<file path="src/rtl/alarm_sequencer.sv">
// Alarm buzzer sequencer: ring / snooze / timeout / lockout phases for the digital clock.
// Optional escalation to a continuous tone is enabled by defining ALARM_ESCALATE_EN.
module alarm_sequencer #(
  parameter int RING_TIMEOUT_S = 60,
  parameter int SNOOZE_S       = 300,
  parameter int MAX_SNOOZES    = 3,
  parameter int ESCALATE_S     = 30
) (
  input  logic       clk,
  input  logic       rst,
  input  logic       tick_1hz,
  input  logic [4:0] cur_hour,
  input  logic [5:0] cur_min,
  input  logic [5:0] cur_sec,
  input  logic [4:0] alarm_hour,
  input  logic [5:0] alarm_min,
  input  logic       alarm_en,
  input  logic       setting_active,
  input  logic       stop_btn,
  input  logic       snooze_btn,
  output logic       ringing,
  output logic       snoozing,
  output logic       buzzer_out,
  output logic [3:0] snooze_used
);

  typedef enum logic [1:0] {IDLE, RINGING, SNOOZE, LOCKOUT} state_t;

  localparam logic [15:0] RING_LAST   = 16'(RING_TIMEOUT_S - 1);
  localparam logic [15:0] SNOOZE_LAST = 16'(SNOOZE_S - 1);
  localparam logic [15:0] ESC_LEVEL   = 16'(ESCALATE_S);
  localparam logic [3:0]  MAX_USED    = 4'(MAX_SNOOZES);
`ifdef ALARM_ESCALATE_EN
  localparam bit ESCALATE_ON = 1'b1;
`else
  localparam bit ESCALATE_ON = 1'b0;
`endif

  state_t      state_reg, state_next;
  logic [15:0] ring_timer_reg, ring_timer_next;
  logic [15:0] snooze_timer_reg, snooze_timer_next;
  logic [3:0]  snooze_used_reg, snooze_used_next;
  logic        beep_phase_reg, beep_phase_next;

  logic match;
  logic trigger;

  assign match   = (cur_hour == alarm_hour) && (cur_min == alarm_min);
  assign trigger = !setting_active && match && (cur_sec == 6'd0);

  always_ff @(posedge clk or posedge rst) begin
    if (rst) begin
      state_reg        <= IDLE;
      ring_timer_reg   <= 16'd0;
      snooze_timer_reg <= 16'd0;
      snooze_used_reg  <= 4'd0;
      beep_phase_reg   <= 1'b0;
    end else begin
      state_reg        <= state_next;
      ring_timer_reg   <= ring_timer_next;
      snooze_timer_reg <= snooze_timer_next;
      snooze_used_reg  <= snooze_used_next;
      beep_phase_reg   <= beep_phase_next;
    end
  end

  always_comb begin
    state_next        = state_reg;
    ring_timer_next   = ring_timer_reg;
    snooze_timer_next = snooze_timer_reg;
    snooze_used_next  = snooze_used_reg;
    beep_phase_next   = beep_phase_reg;

    if (!alarm_en) begin
      // Disarming overrides every other event and wipes the per-event history.
      state_next        = IDLE;
      ring_timer_next   = 16'd0;
      snooze_timer_next = 16'd0;
      snooze_used_next  = 4'd0;
      beep_phase_next   = 1'b0;
    end else begin
      case (state_reg)
        IDLE: begin
          if (trigger) begin
            state_next      = RINGING;
            ring_timer_next = 16'd0;
            beep_phase_next = 1'b1;
          end
        end
        RINGING: begin
          // Buttons take priority; a tick in the same cycle is dropped.
          if (stop_btn) begin
            state_next       = LOCKOUT;
            snooze_used_next = 4'd0;
          end else if (snooze_btn && (snooze_used_reg < MAX_USED)) begin
            state_next        = SNOOZE;
            snooze_used_next  = snooze_used_reg + 4'd1;
            snooze_timer_next = 16'd0;
          end else if (tick_1hz) begin
            ring_timer_next = ring_timer_reg + 16'd1;
            beep_phase_next = !beep_phase_reg;
            if (ring_timer_reg == RING_LAST) begin
              state_next       = LOCKOUT;
              snooze_used_next = 4'd0;
            end
          end
        end
        SNOOZE: begin
          if (stop_btn) begin
            state_next       = LOCKOUT;
            snooze_used_next = 4'd0;
          end else if (tick_1hz) begin
            snooze_timer_next = snooze_timer_reg + 16'd1;
            if (snooze_timer_reg == SNOOZE_LAST) begin
              state_next      = RINGING;
              ring_timer_next = 16'd0;
              beep_phase_next = 1'b1;
            end
          end
        end
        LOCKOUT: begin
          // Hold off until the alarm minute has passed so it cannot re-trigger.
          if (!match) state_next = IDLE;
        end
        default: state_next = IDLE;
      endcase
    end
  end

  assign ringing     = (state_reg == RINGING);
  assign snoozing    = (state_reg == SNOOZE);
  assign snooze_used = snooze_used_reg;
  assign buzzer_out  = ringing &&
                       (beep_phase_reg || (ESCALATE_ON && (ring_timer_reg >= ESC_LEVEL)));

endmodule
</file>
<file path="config.mk">
export PLATFORM = ihp-sg13g2
export DESIGN_NAME = alarm_sequencer
export DESIGN_NICKNAME = d
export VERILOG_FILES = /design/src/rtl/alarm_sequencer.sv
export SDC_FILE = /design/constraint.sdc
export NUM_CORES = 1
export LEC_CHECK = 0
export ABC_AREA = 1
export BUFFER_PORTS_ARGS = -buffer_cell sg13g2_buf_2
export CAP_MARGIN = 20
export CORE_MARGIN = 18
export CORE_UTILIZATION = 58
export CTS_BUF_LIST = sg13g2_buf_8
export DETAILED_ROUTE_END_ITERATION = 16
export GPL_TIMING_DRIVEN = 0
export PLACE_DENSITY = 0.92
export SLEW_MARGIN = 10
export SYNTH_ARGS = -nofsm -noshare
export SYNTH_HDL_FRONTEND = slang
export SYNTH_SLANG_ARGS = --single-unit
</file>
<file path="constraint.sdc">
create_clock -name clk -period 1.7 [get_ports clk]
set_input_delay 0.255 -clock clk [delete_from_list [all_inputs] [get_ports clk]]
set_output_delay 0.255 -clock clk [all_outputs]
set_load 0.1 [all_outputs]
</file>
== Yosys cells after proc, flatten, opt, wreduce, memory -nomap -nowiden ==
Index checks and enable logic that the tools add are counted.

* Register bits: 39
* Output and inout port bits: 7
* Word-level logic and storage cells: 87

* Add/sub/neg operators: 3
* Order comparisons: 1
* Equal/unequal tests: 23
* Mux-type cells: 42
* Reduce and logical (&&, ||, !) cells: 13

{| class="wikitable"
|+ Operator list
! cell !! count
|-
| two-way mux 16 bit || 13
|-
| case mux 16 bit (3 select lines) || 1
|-
| adder 16 x 1 -> 16 bit (second input constant) || 2
|-
| case mux 16 bit (2 select lines) || 1
|-
| two-way mux 4 bit || 6
|-
| != test 3 bit (second input constant) || 8
|-
| two-way mux 2 bit || 10
|-
| equality test 16 x 6 -> 1 bit (second input constant) || 1
|-
| equality test 16 x 9 -> 1 bit (second input constant) || 1
|-
| two-way mux 1 bit || 8
|-
| case mux 2 bit (4 select lines) || 1
|-
| case mux 4 bit (2 select lines) || 1
|-
| AND reduction 8 bit || 1
|-
| equality test 6 bit || 1
|-
| zero test 6 bit || 1
|-
| != test 3 x 2 -> 1 bit (second input constant) || 2
|-
| AND reduction 6 bit || 1
|-
| equality test 5 bit || 1
|-
| logical AND 1 bit || 5
|-
| != test 5 x 3 -> 1 bit (second input constant) || 1
|-
| != test 5 x 4 -> 1 bit (second input constant) || 1
|-
| AND reduction 5 bit || 1
|-
| adder 4 x 1 -> 4 bit (second input constant) || 1
|-
| equality test 2 bit (second input constant) || 2
|-
| other kinds (10) || 11
|}

== Depth between registers and ports, before layout ==
Gate-level depths: netlist of run 1.

* Depth in word-level cells: 7
* Gate-level depth with buffers: 13

== Worst setup path after synthesis of run 1 ==
Ideal clock, no wire load.

* Path kind: flip-flop to flip-flop
* Start point: register state_reg[0]
* End point: register beep_phase_reg
* Arrival: 1.537 ns
* Path slack: 0.041 ns
* Cell stages (with the launch flop): 5
* Period minus slack after synthesis: 1.659 ns
* Path through: dfrbpq_1 > inv_8 > nor3_1 > nand3b_1 > o21ai_1

* Word-level cells in the longest chain between the ends: 3

{| class="wikitable"
|+ Ends and longest elaborated chain
! item !! RTL line !! text
|-
| start, declared || 39 || <nowiki>state_t state_reg, state_next;</nowiki>
|-
| start signal, assigned || 59 || <nowiki>state_reg <= state_next;</nowiki>
|-
| equality test 2 x 1 -> 1 bit (tied with other cells) || 82 || <nowiki>case (state_reg)</nowiki>
|-
| != test 4 x 1 -> 1 bit (no source line) (tied with other cells) || - ||
|-
| AND reduction 8 bit (no source line) / two-way mux 1 bit (equally long branches) || - ||
|-
| end signal, assigned || 63 || <nowiki>beep_phase_reg <= beep_phase_next;</nowiki>
|-
| end, declared || 43 || <nowiki>logic beep_phase_reg, beep_phase_next;</nowiki>
|}

Several ways; a longest one is shown, not always the timed one.
A chain may end at the register's enable or synchronous reset.

== Final worst setup path of run 1 ==
* Start point: register state_reg[0]
* End point: register ring_timer_reg[9]

* Word-level cells in the longest chain between the ends: 3

{| class="wikitable"
|+ Ends and longest elaborated chain
! item !! RTL line !! text
|-
| equality test 2 x 1 -> 1 bit (tied with other cells) || 82 ||
|-
| != test 4 x 1 -> 1 bit (no source line) (tied with other cells) || - ||
|-
| AND reduction 8 bit (no source line) / two-way mux 16 bit (equally long branches) || - ||
|-
| end signal, assigned || 60 || <nowiki>ring_timer_reg <= ring_timer_next;</nowiki>
|-
| end, declared || 40 || <nowiki>logic [15:0] ring_timer_reg, ring_timer_next;</nowiki>
|}

Several ways; a longest one is shown, not always the timed one.

==> results of run 1 <==
logic make-up after synthesis:
| logic type | after synthesis | synth area share (%) |
|---|---|---|
| xor gates and xnor gates | 11 | 3.984 |
| DFF | 37 | 45.22 |
| buffers and inverters | 49 | 7.651 |
| AOI/OAI and AO/OA | 35 | 8.058 |
| other | 1 | 0.1811 |
| and+or+nand+nor | 160 | 34.90 |
final cells by class:
type,instances,area (µm²)
multi-input combinational,206,1882
fill,331,1874
sequential,37,1813
timing repair buffer,50,435.5
inverter,47,292.1
clock buffer,9,212.3
clock inverter,3,16.33
buffer,2,14.52
tie,2,14.52
path summary, 6_finish.rpt:
path / cells past startpoint / end / startpoint / slack (ns)
setup / recovery: 13 / ring_timer_reg[9]$_DFFE_PP0P_ / state_reg[0]$_DFFE_PP0P_ / 0.14
hold / removal: 2 / snooze_used[1]$_DFFE_PP0P_ / snooze_used[1]$_DFFE_PP0P_ / 0.29
setup reg to reg: 13 / ring_timer_reg[9]$_DFFE_PP0P_ / state_reg[0]$_DFFE_PP0P_ / 0.14
hold reg to reg: 2 / snooze_used[1]$_DFFE_PP0P_ / snooze_used[1]$_DFFE_PP0P_ / 0.29
max in group asynchronous: 4 / ring_timer_reg[14]$_DFFE_PP0P_ / rst / 0.81
min in group asynchronous: 2 / ring_timer_reg[15]$_DFFE_PP0P_ / rst / 0.34
worst reg2reg max path: cells and delay by family, from the launching register on:
kind | cells | stage delay (ns)
buf+inv | 4 | 0.47
compound gates | 2 | 0.15
flops | 1 | 0.26
simple gates | 7 | 0.56
power by group through the flow:
stage / logic [mW] / clock network [mW] / registers (mW)
floorplan: 0.562 / 0 / 1.41
global placement: 0.746 / 0 / 1.39
detailed placement: 0.797 / 0 / 1.39
CTS: 0.805 / 0.630 / 1.38
global route: 0.904 / 0.667 / 1.39
finish: 0.827 / 0.616 / 1.38
metal layers:
metal	global-route usage (%)	up-vias	share of wire, %
Metal5	0	-	0
Metal4	0	0	2.8
Metal3	12.99	46	48
Metal2	17.73	900	49
Metal1	-	1111	-
cell usage in the layout, fill, tap and decap left out, types with 9 or more instances in the layout:
cell type	netlist	layout
sg13g2_buf_2	0	40
sg13g2_nor3_1	26	26
sg13g2_xnor2_1	9	9
sg13g2_dfrbpq_1	37	37
sg13g2_nand2_1	31	31
sg13g2_nor2b_1	12	12
sg13g2_inv_1	41	44
sg13g2_o21ai_1	17	17
sg13g2_nor2_1	38	38
sg13g2_buf_8	0	9
sg13g2_nand3_1	22	22
sg13g2_buf_1	2	12
sg13g2_a21oi_1	17	17
through the flow:
step           area (µm²)  hold slack, ns  util, %  setup WS (ns)
2_1_floorplan        4015          0.2734        -        0.04149
3_3_place_gp         4369          0.2862    66.67         0.1975
3_5_place_dp         4434          0.2885    67.66        0.02114
4_1_cts              4663          0.2955    71.15        0.08359
5_1_grt              4679          0.3150    71.40       -0.01025
6_report             4679          0.2934    71.40         0.1375
==> run summary, run 1 <==
result of the run: complete, no violations
# diodes: 0
count of warnings emitted by yosys: 1
power density of the placed cells: 603.6 nW/µm²
drc violations: 0
share of final-layout standard cells stronger than drive strength 1: 19.66%
Worst Tran Pin Value: 0.2737 ns
wire length of the first global-routing pass: 12050 µm
Reg clk slew, reported paths: 0.03 ns
average cell area after synthesis: 13.68 µm²
final wirelength: 7231 µm
largest fanout on the critical path: 8
Max stage delay cell, worst path: sg13g2_dfrbpq_1
top cells by instance count after synthesis: sg13g2_inv_1, sg13g2_nor2_1, sg13g2_dfrbpq_1
initial standard-cell utilization of the core: 61.16%
cell with the most instances after synthesis: sg13g2_inv_1
setup fix buffers added after clock tree synthesis: 0
number of setup violations in the final report: 0
internal portion of total power: 1.952 mW
H-Tree Depth: 3
family with the most delay on the worst path: simple AND/OR/NAND/NOR gates
buffer type at the clock tree root: sg13g2_buf_8
core area: 6554 µm²
number of antenna violations at the first check in global routing: 0
number of placed I/O pins: 42
Initial DRT Pass Iterations: 4
clock skew: 0.002019 ns
count of placed standard cells including taps: 342
Metal4 Routed Length: 200 µm
# rows: 21
sequential share of power: 48.9%
routability congestion estimate: 0.6022
Crit path buffers/inverters: 4
Comb power frac: 29.3%
crit path DAT: 1.61 ns
minimum clock period: 1.563 ns
via count of the first global-routing pass: 2106
switch share: 30.87%
register area share after synthesis: 45.22%
share of the clock period used by the worst path after layout: 91.91%
critical path capture point type: flop
Switching Power: 0.8719 mW
Metal2 wire length: 3548 µm
critical path cell sequence: inv_8 -> nand2_1 -> nor2_1 -> a21oi_2 -> nand3_1 -> nor2_2 -> nand2_2 -> buf_2 -> nor2_2 -> buf_1 -> inv_4 -> o21ai_1 -> nor2b_1
Synth top area share: 45.22%
pins over their fanout limit: 0
maximum clock insertion buffer count: 2
Metal3 WL post-DR: 3482 µm
number of instances in the synthesized netlist: 293
required time reported for the critical path endpoint: 1.75 ns
Hold Vio Cnt, Final: 0
Clk pwr share: 21.8%
Most common cell on crit path: sg13g2_nor2_2
overall die area: 14190 µm²
P&R area growth vs syn: 16.75%
die outline width: 119.1 µm
antenna viol nets, final: 0
number of synthesized register bits: 37
top post-synthesis cells by area: sg13g2_dfrbpq_1, sg13g2_nor2_1, sg13g2_nor3_1
hold crit path type: flop to flop
Post-CTS Resized: 0
number of buffers inserted for hold repair after clock tree synthesis: 0
count of port buffers added during placement: 39
type of the worst setup path: flop to flop
unique cell type count in the Yosys netlist: 27
Max-Slew Margin vs Limit: 89.08%
number of buffers created by CTS: 9
overall routing resource usage: 7.544%
largest stage delay on the critical path: 0.26 ns
Leak: 140.1 nW
Highest Clock Rate: 0.6400 GHz
highest ir drop seen on vdd: 4.588 mV
final layout net count: 390
number of pins with negative max-slew slack in the final report: 0
cell area after synthesis: 4008 µm²
largest net degree at the start of global routing: 9
First DRT Iteration DRCs: 113
die extent in y: 119.1 µm
Clock Sinks: 37
DP HPWL: 5757 µm
final setup TNS: 0 ns
GRT Residual Overflow: 0
clock insertion delay at the later pin of the skew report: 0.17 ns
cell taking the most area after synthesis: sg13g2_dfrbpq_1
# Taps: 0
count of vias placed by the detailed router: 2057
clock tree from TritonCTS: built
wire per inst: 20.31 µm
MaxCap Viol Count: 0
Layout Cells excl Fill: 356
detailed-route vias per instance: 5.778
category of the worst setup path launch point: flop
most frequently used flop master after synthesis: sg13g2_dfrbpq_1
power after layout: 2.824 mW
No activity file was read; power rests on OpenSTA's default activity.
==> inputs of run 2 (changes only) <==
==> constraint.sdc (replaced) <==
create_clock -name clk -period 1.66 [get_ports clk]
set_input_delay 0.249 -clock clk [delete_from_list [all_inputs] [get_ports clk]]
set_output_delay 0.249 -clock clk [all_outputs]
set_load 0.1 [all_outputs]
==> run 2 against run 1 <==
Via count rose by 0.39%. Power rose by 2.7%. Global-route usage did not move. Sequential power barely moved. Critical path type unchanged. Non-clock buffer count did not move. Register-to-register slack improved by 0.04 ns. Critical endpoint unchanged.
==> run summary, run 2 (synthesized netlist as in run 1, its figures left out) <==
number of placed I/O pins: 42
die extent in y: 119.1 µm
GRT Residual Overflow: 0
largest fanout on the critical path: 8
antenna viol nets, final: 0
largest net degree at the start of global routing: 9
Layout Cells excl Fill: 356
most frequent cells in the layout: sg13g2_inv_1, sg13g2_buf_2, sg13g2_nor2_1, sg13g2_dfrbpq_1, sg13g2_nand2_1
Worst Setup Slack post-DPL: -0.01286 ns
count of port buffers added during placement: 39
initial standard-cell utilization of the core: 61.16%
overall die area: 14190 µm²
power density of the placed cells: 619.2 nW/µm²
final worst hold slack: 0.2934 ns
hold crit path type: flop to flop
via count of the first global-routing pass: 2106
Metal4 Routed Length: 191 µm
Worst Tran Pin Value: 0.2737 ns
detailed-route vias per instance: 5.801
minimum clock period: 1.482 ns
category of the worst setup path launch point: flop
result of the run: complete, no violations
First DRT Iteration DRCs: 118
final layout net count: 390
Max-Slew Margin vs Limit: 89.08%
routability congestion estimate: 0.6022
clock tree from TritonCTS: built
wire per inst: 20.35 µm
highest ir drop seen on vdd: 4.699 mV
Metal3 WL post-DR: 3495 µm
share of final-layout standard cells stronger than drive strength 1: 20.22%
# diodes: 0
maximum clock insertion buffer count: 2
# Taps: 0
Reg clk slew, reported paths: 0.03 ns
DP HPWL: 5757 µm
final worst-path setup slack: 0.1781 ns
final setup TNS: 0 ns
Initial DRT Pass Iterations: 4
number of pins with negative max-slew slack in the final report: 0
number of buffers inserted for hold repair after clock tree synthesis: 0
Clock Sinks: 37
buffer type at the clock tree root: sg13g2_buf_8
required time reported for the critical path endpoint: 1.70 ns
H-Tree Depth: 3
crit path DAT: 1.52 ns
core area: 6554 µm²
number of antenna violations at the first check in global routing: 0
Hold Vio Cnt, Final: 0
MaxCap Viol Count: 0
unrepaired setup endpoints after global routing: no
wire length of the first global-routing pass: 12050 µm
critical path capture point type: flop
pins over their fanout limit: 0
Highest Clock Rate: 0.6748 GHz
drc violations: 0
# rows: 21
count of vias placed by the detailed router: 2065
die outline width: 119.1 µm
P&R area growth vs syn: 16.84%
clock skew: 0.002033 ns
Leak: 139.9 nW
number of setup violations in the final report: 0
overall routing resource usage: 7.544%
type of the worst setup path: flop to flop
number of buffers created by CTS: 9
count of placed standard cells including taps: 342
clock insertion delay at the later pin of the skew report: 0.17 ns
Metal2 wire length: 3559 µm
most common cell after layout, fill and taps aside: sg13g2_inv_1
share of the clock period used by the worst path after layout: 89.27%
final wirelength: 7246 µm
## run 2: cell types whose count changed in the layout (fill, tap and decap cells not counted)
cell / before / now
sg13g2_buf_2: 40 / 42
sg13g2_buf_1: 12 / 10
## run 2: repair_timing
| action | in CTS | in global routing |
|---|---|---|
| setup endpoints to repair | 0 | 6 |
| gates resized for setup | 0 | 2 |
| setup buffers | 0 | 2 |
## run 2: routing by layer
metal,track usage (%),part of all wire (%),up-vias
Metal1,-,-,1109
Metal2,17.73,49,906
Metal3,12.99,48,50
Metal4,0,2.6,0
Metal5,0,0,-
## run 2: worst max-delay path: stages, from the launching register on
cell             delay (ns)
sg13g2_dfrbpq_1        0.26
sg13g2_inv_8           0.05
sg13g2_nor2_2          0.08
sg13g2_nand2_2         0.13
sg13g2_nor2_1          0.10
sg13g2_a21oi_2         0.05
sg13g2_nand3_1         0.06
sg13g2_nor2_2          0.05
sg13g2_nand2_2         0.06
sg13g2_buf_2           0.13
sg13g2_nor2_2          0.05
sg13g2_buf_2           0.13
sg13g2_inv_4           0.06
sg13g2_o21ai_1         0.06
sg13g2_nor2b_1         0.08
## run 2: final cells by class
class                   count  area (µm²)
fillers                   331        1871
plain buffers               2       14.52
flip-flops and latches     37        1813
clock buffers               9       212.3
repair buffers             50       439.1
clock inverters             3       16.33
inverters                  47       292.1
tie cells                   2       14.52
multi-input cells         206        1882
## run 2: per-stage QoR
| stage | power, mW | util, % | instance area (µm²) |
|---|---|---|---|
| after floorplan | 2.020 | - | 4015 |
| after global placement | 2.185 | 66.67 | 4369 |
| after detailed placement | 2.241 | 67.66 | 4434 |
| after CTS | 2.884 | 71.15 | 4663 |
| after global routing | 3.041 | 71.46 | 4683 |
| final | 2.900 | 71.46 | 4683 |
## run 2: power by group
part / total [mW] / internal (mW) / switching [mW]
clock network: 0.631 / 0.402 / 0.228
registers: 1.41 / 1.35 / 0.0666
logic: 0.855 / 0.257 / 0.598
total: 2.90 / 2.01 / 0.893
## run 2: worst paths after layout
check	from	end	slack [ns]	cells past startpoint
max in group asynchronous	rst	ring_timer_reg[14]$_DFFE_PP0P_	0.77	4
worst max register to register	state_reg[0]$_DFFE_PP0P_	ring_timer_reg[9]$_DFFE_PP0P_	0.18	14
worst min register to register	snooze_used[1]$_DFFE_PP0P_	snooze_used[1]$_DFFE_PP0P_	0.29	2
worst max-delay path	state_reg[0]$_DFFE_PP0P_	ring_timer_reg[9]$_DFFE_PP0P_	0.18	14
worst min-delay path	snooze_used[1]$_DFFE_PP0P_	snooze_used[1]$_DFFE_PP0P_	0.29	2
min in group asynchronous	rst	ring_timer_reg[15]$_DFFE_PP0P_	0.33	2
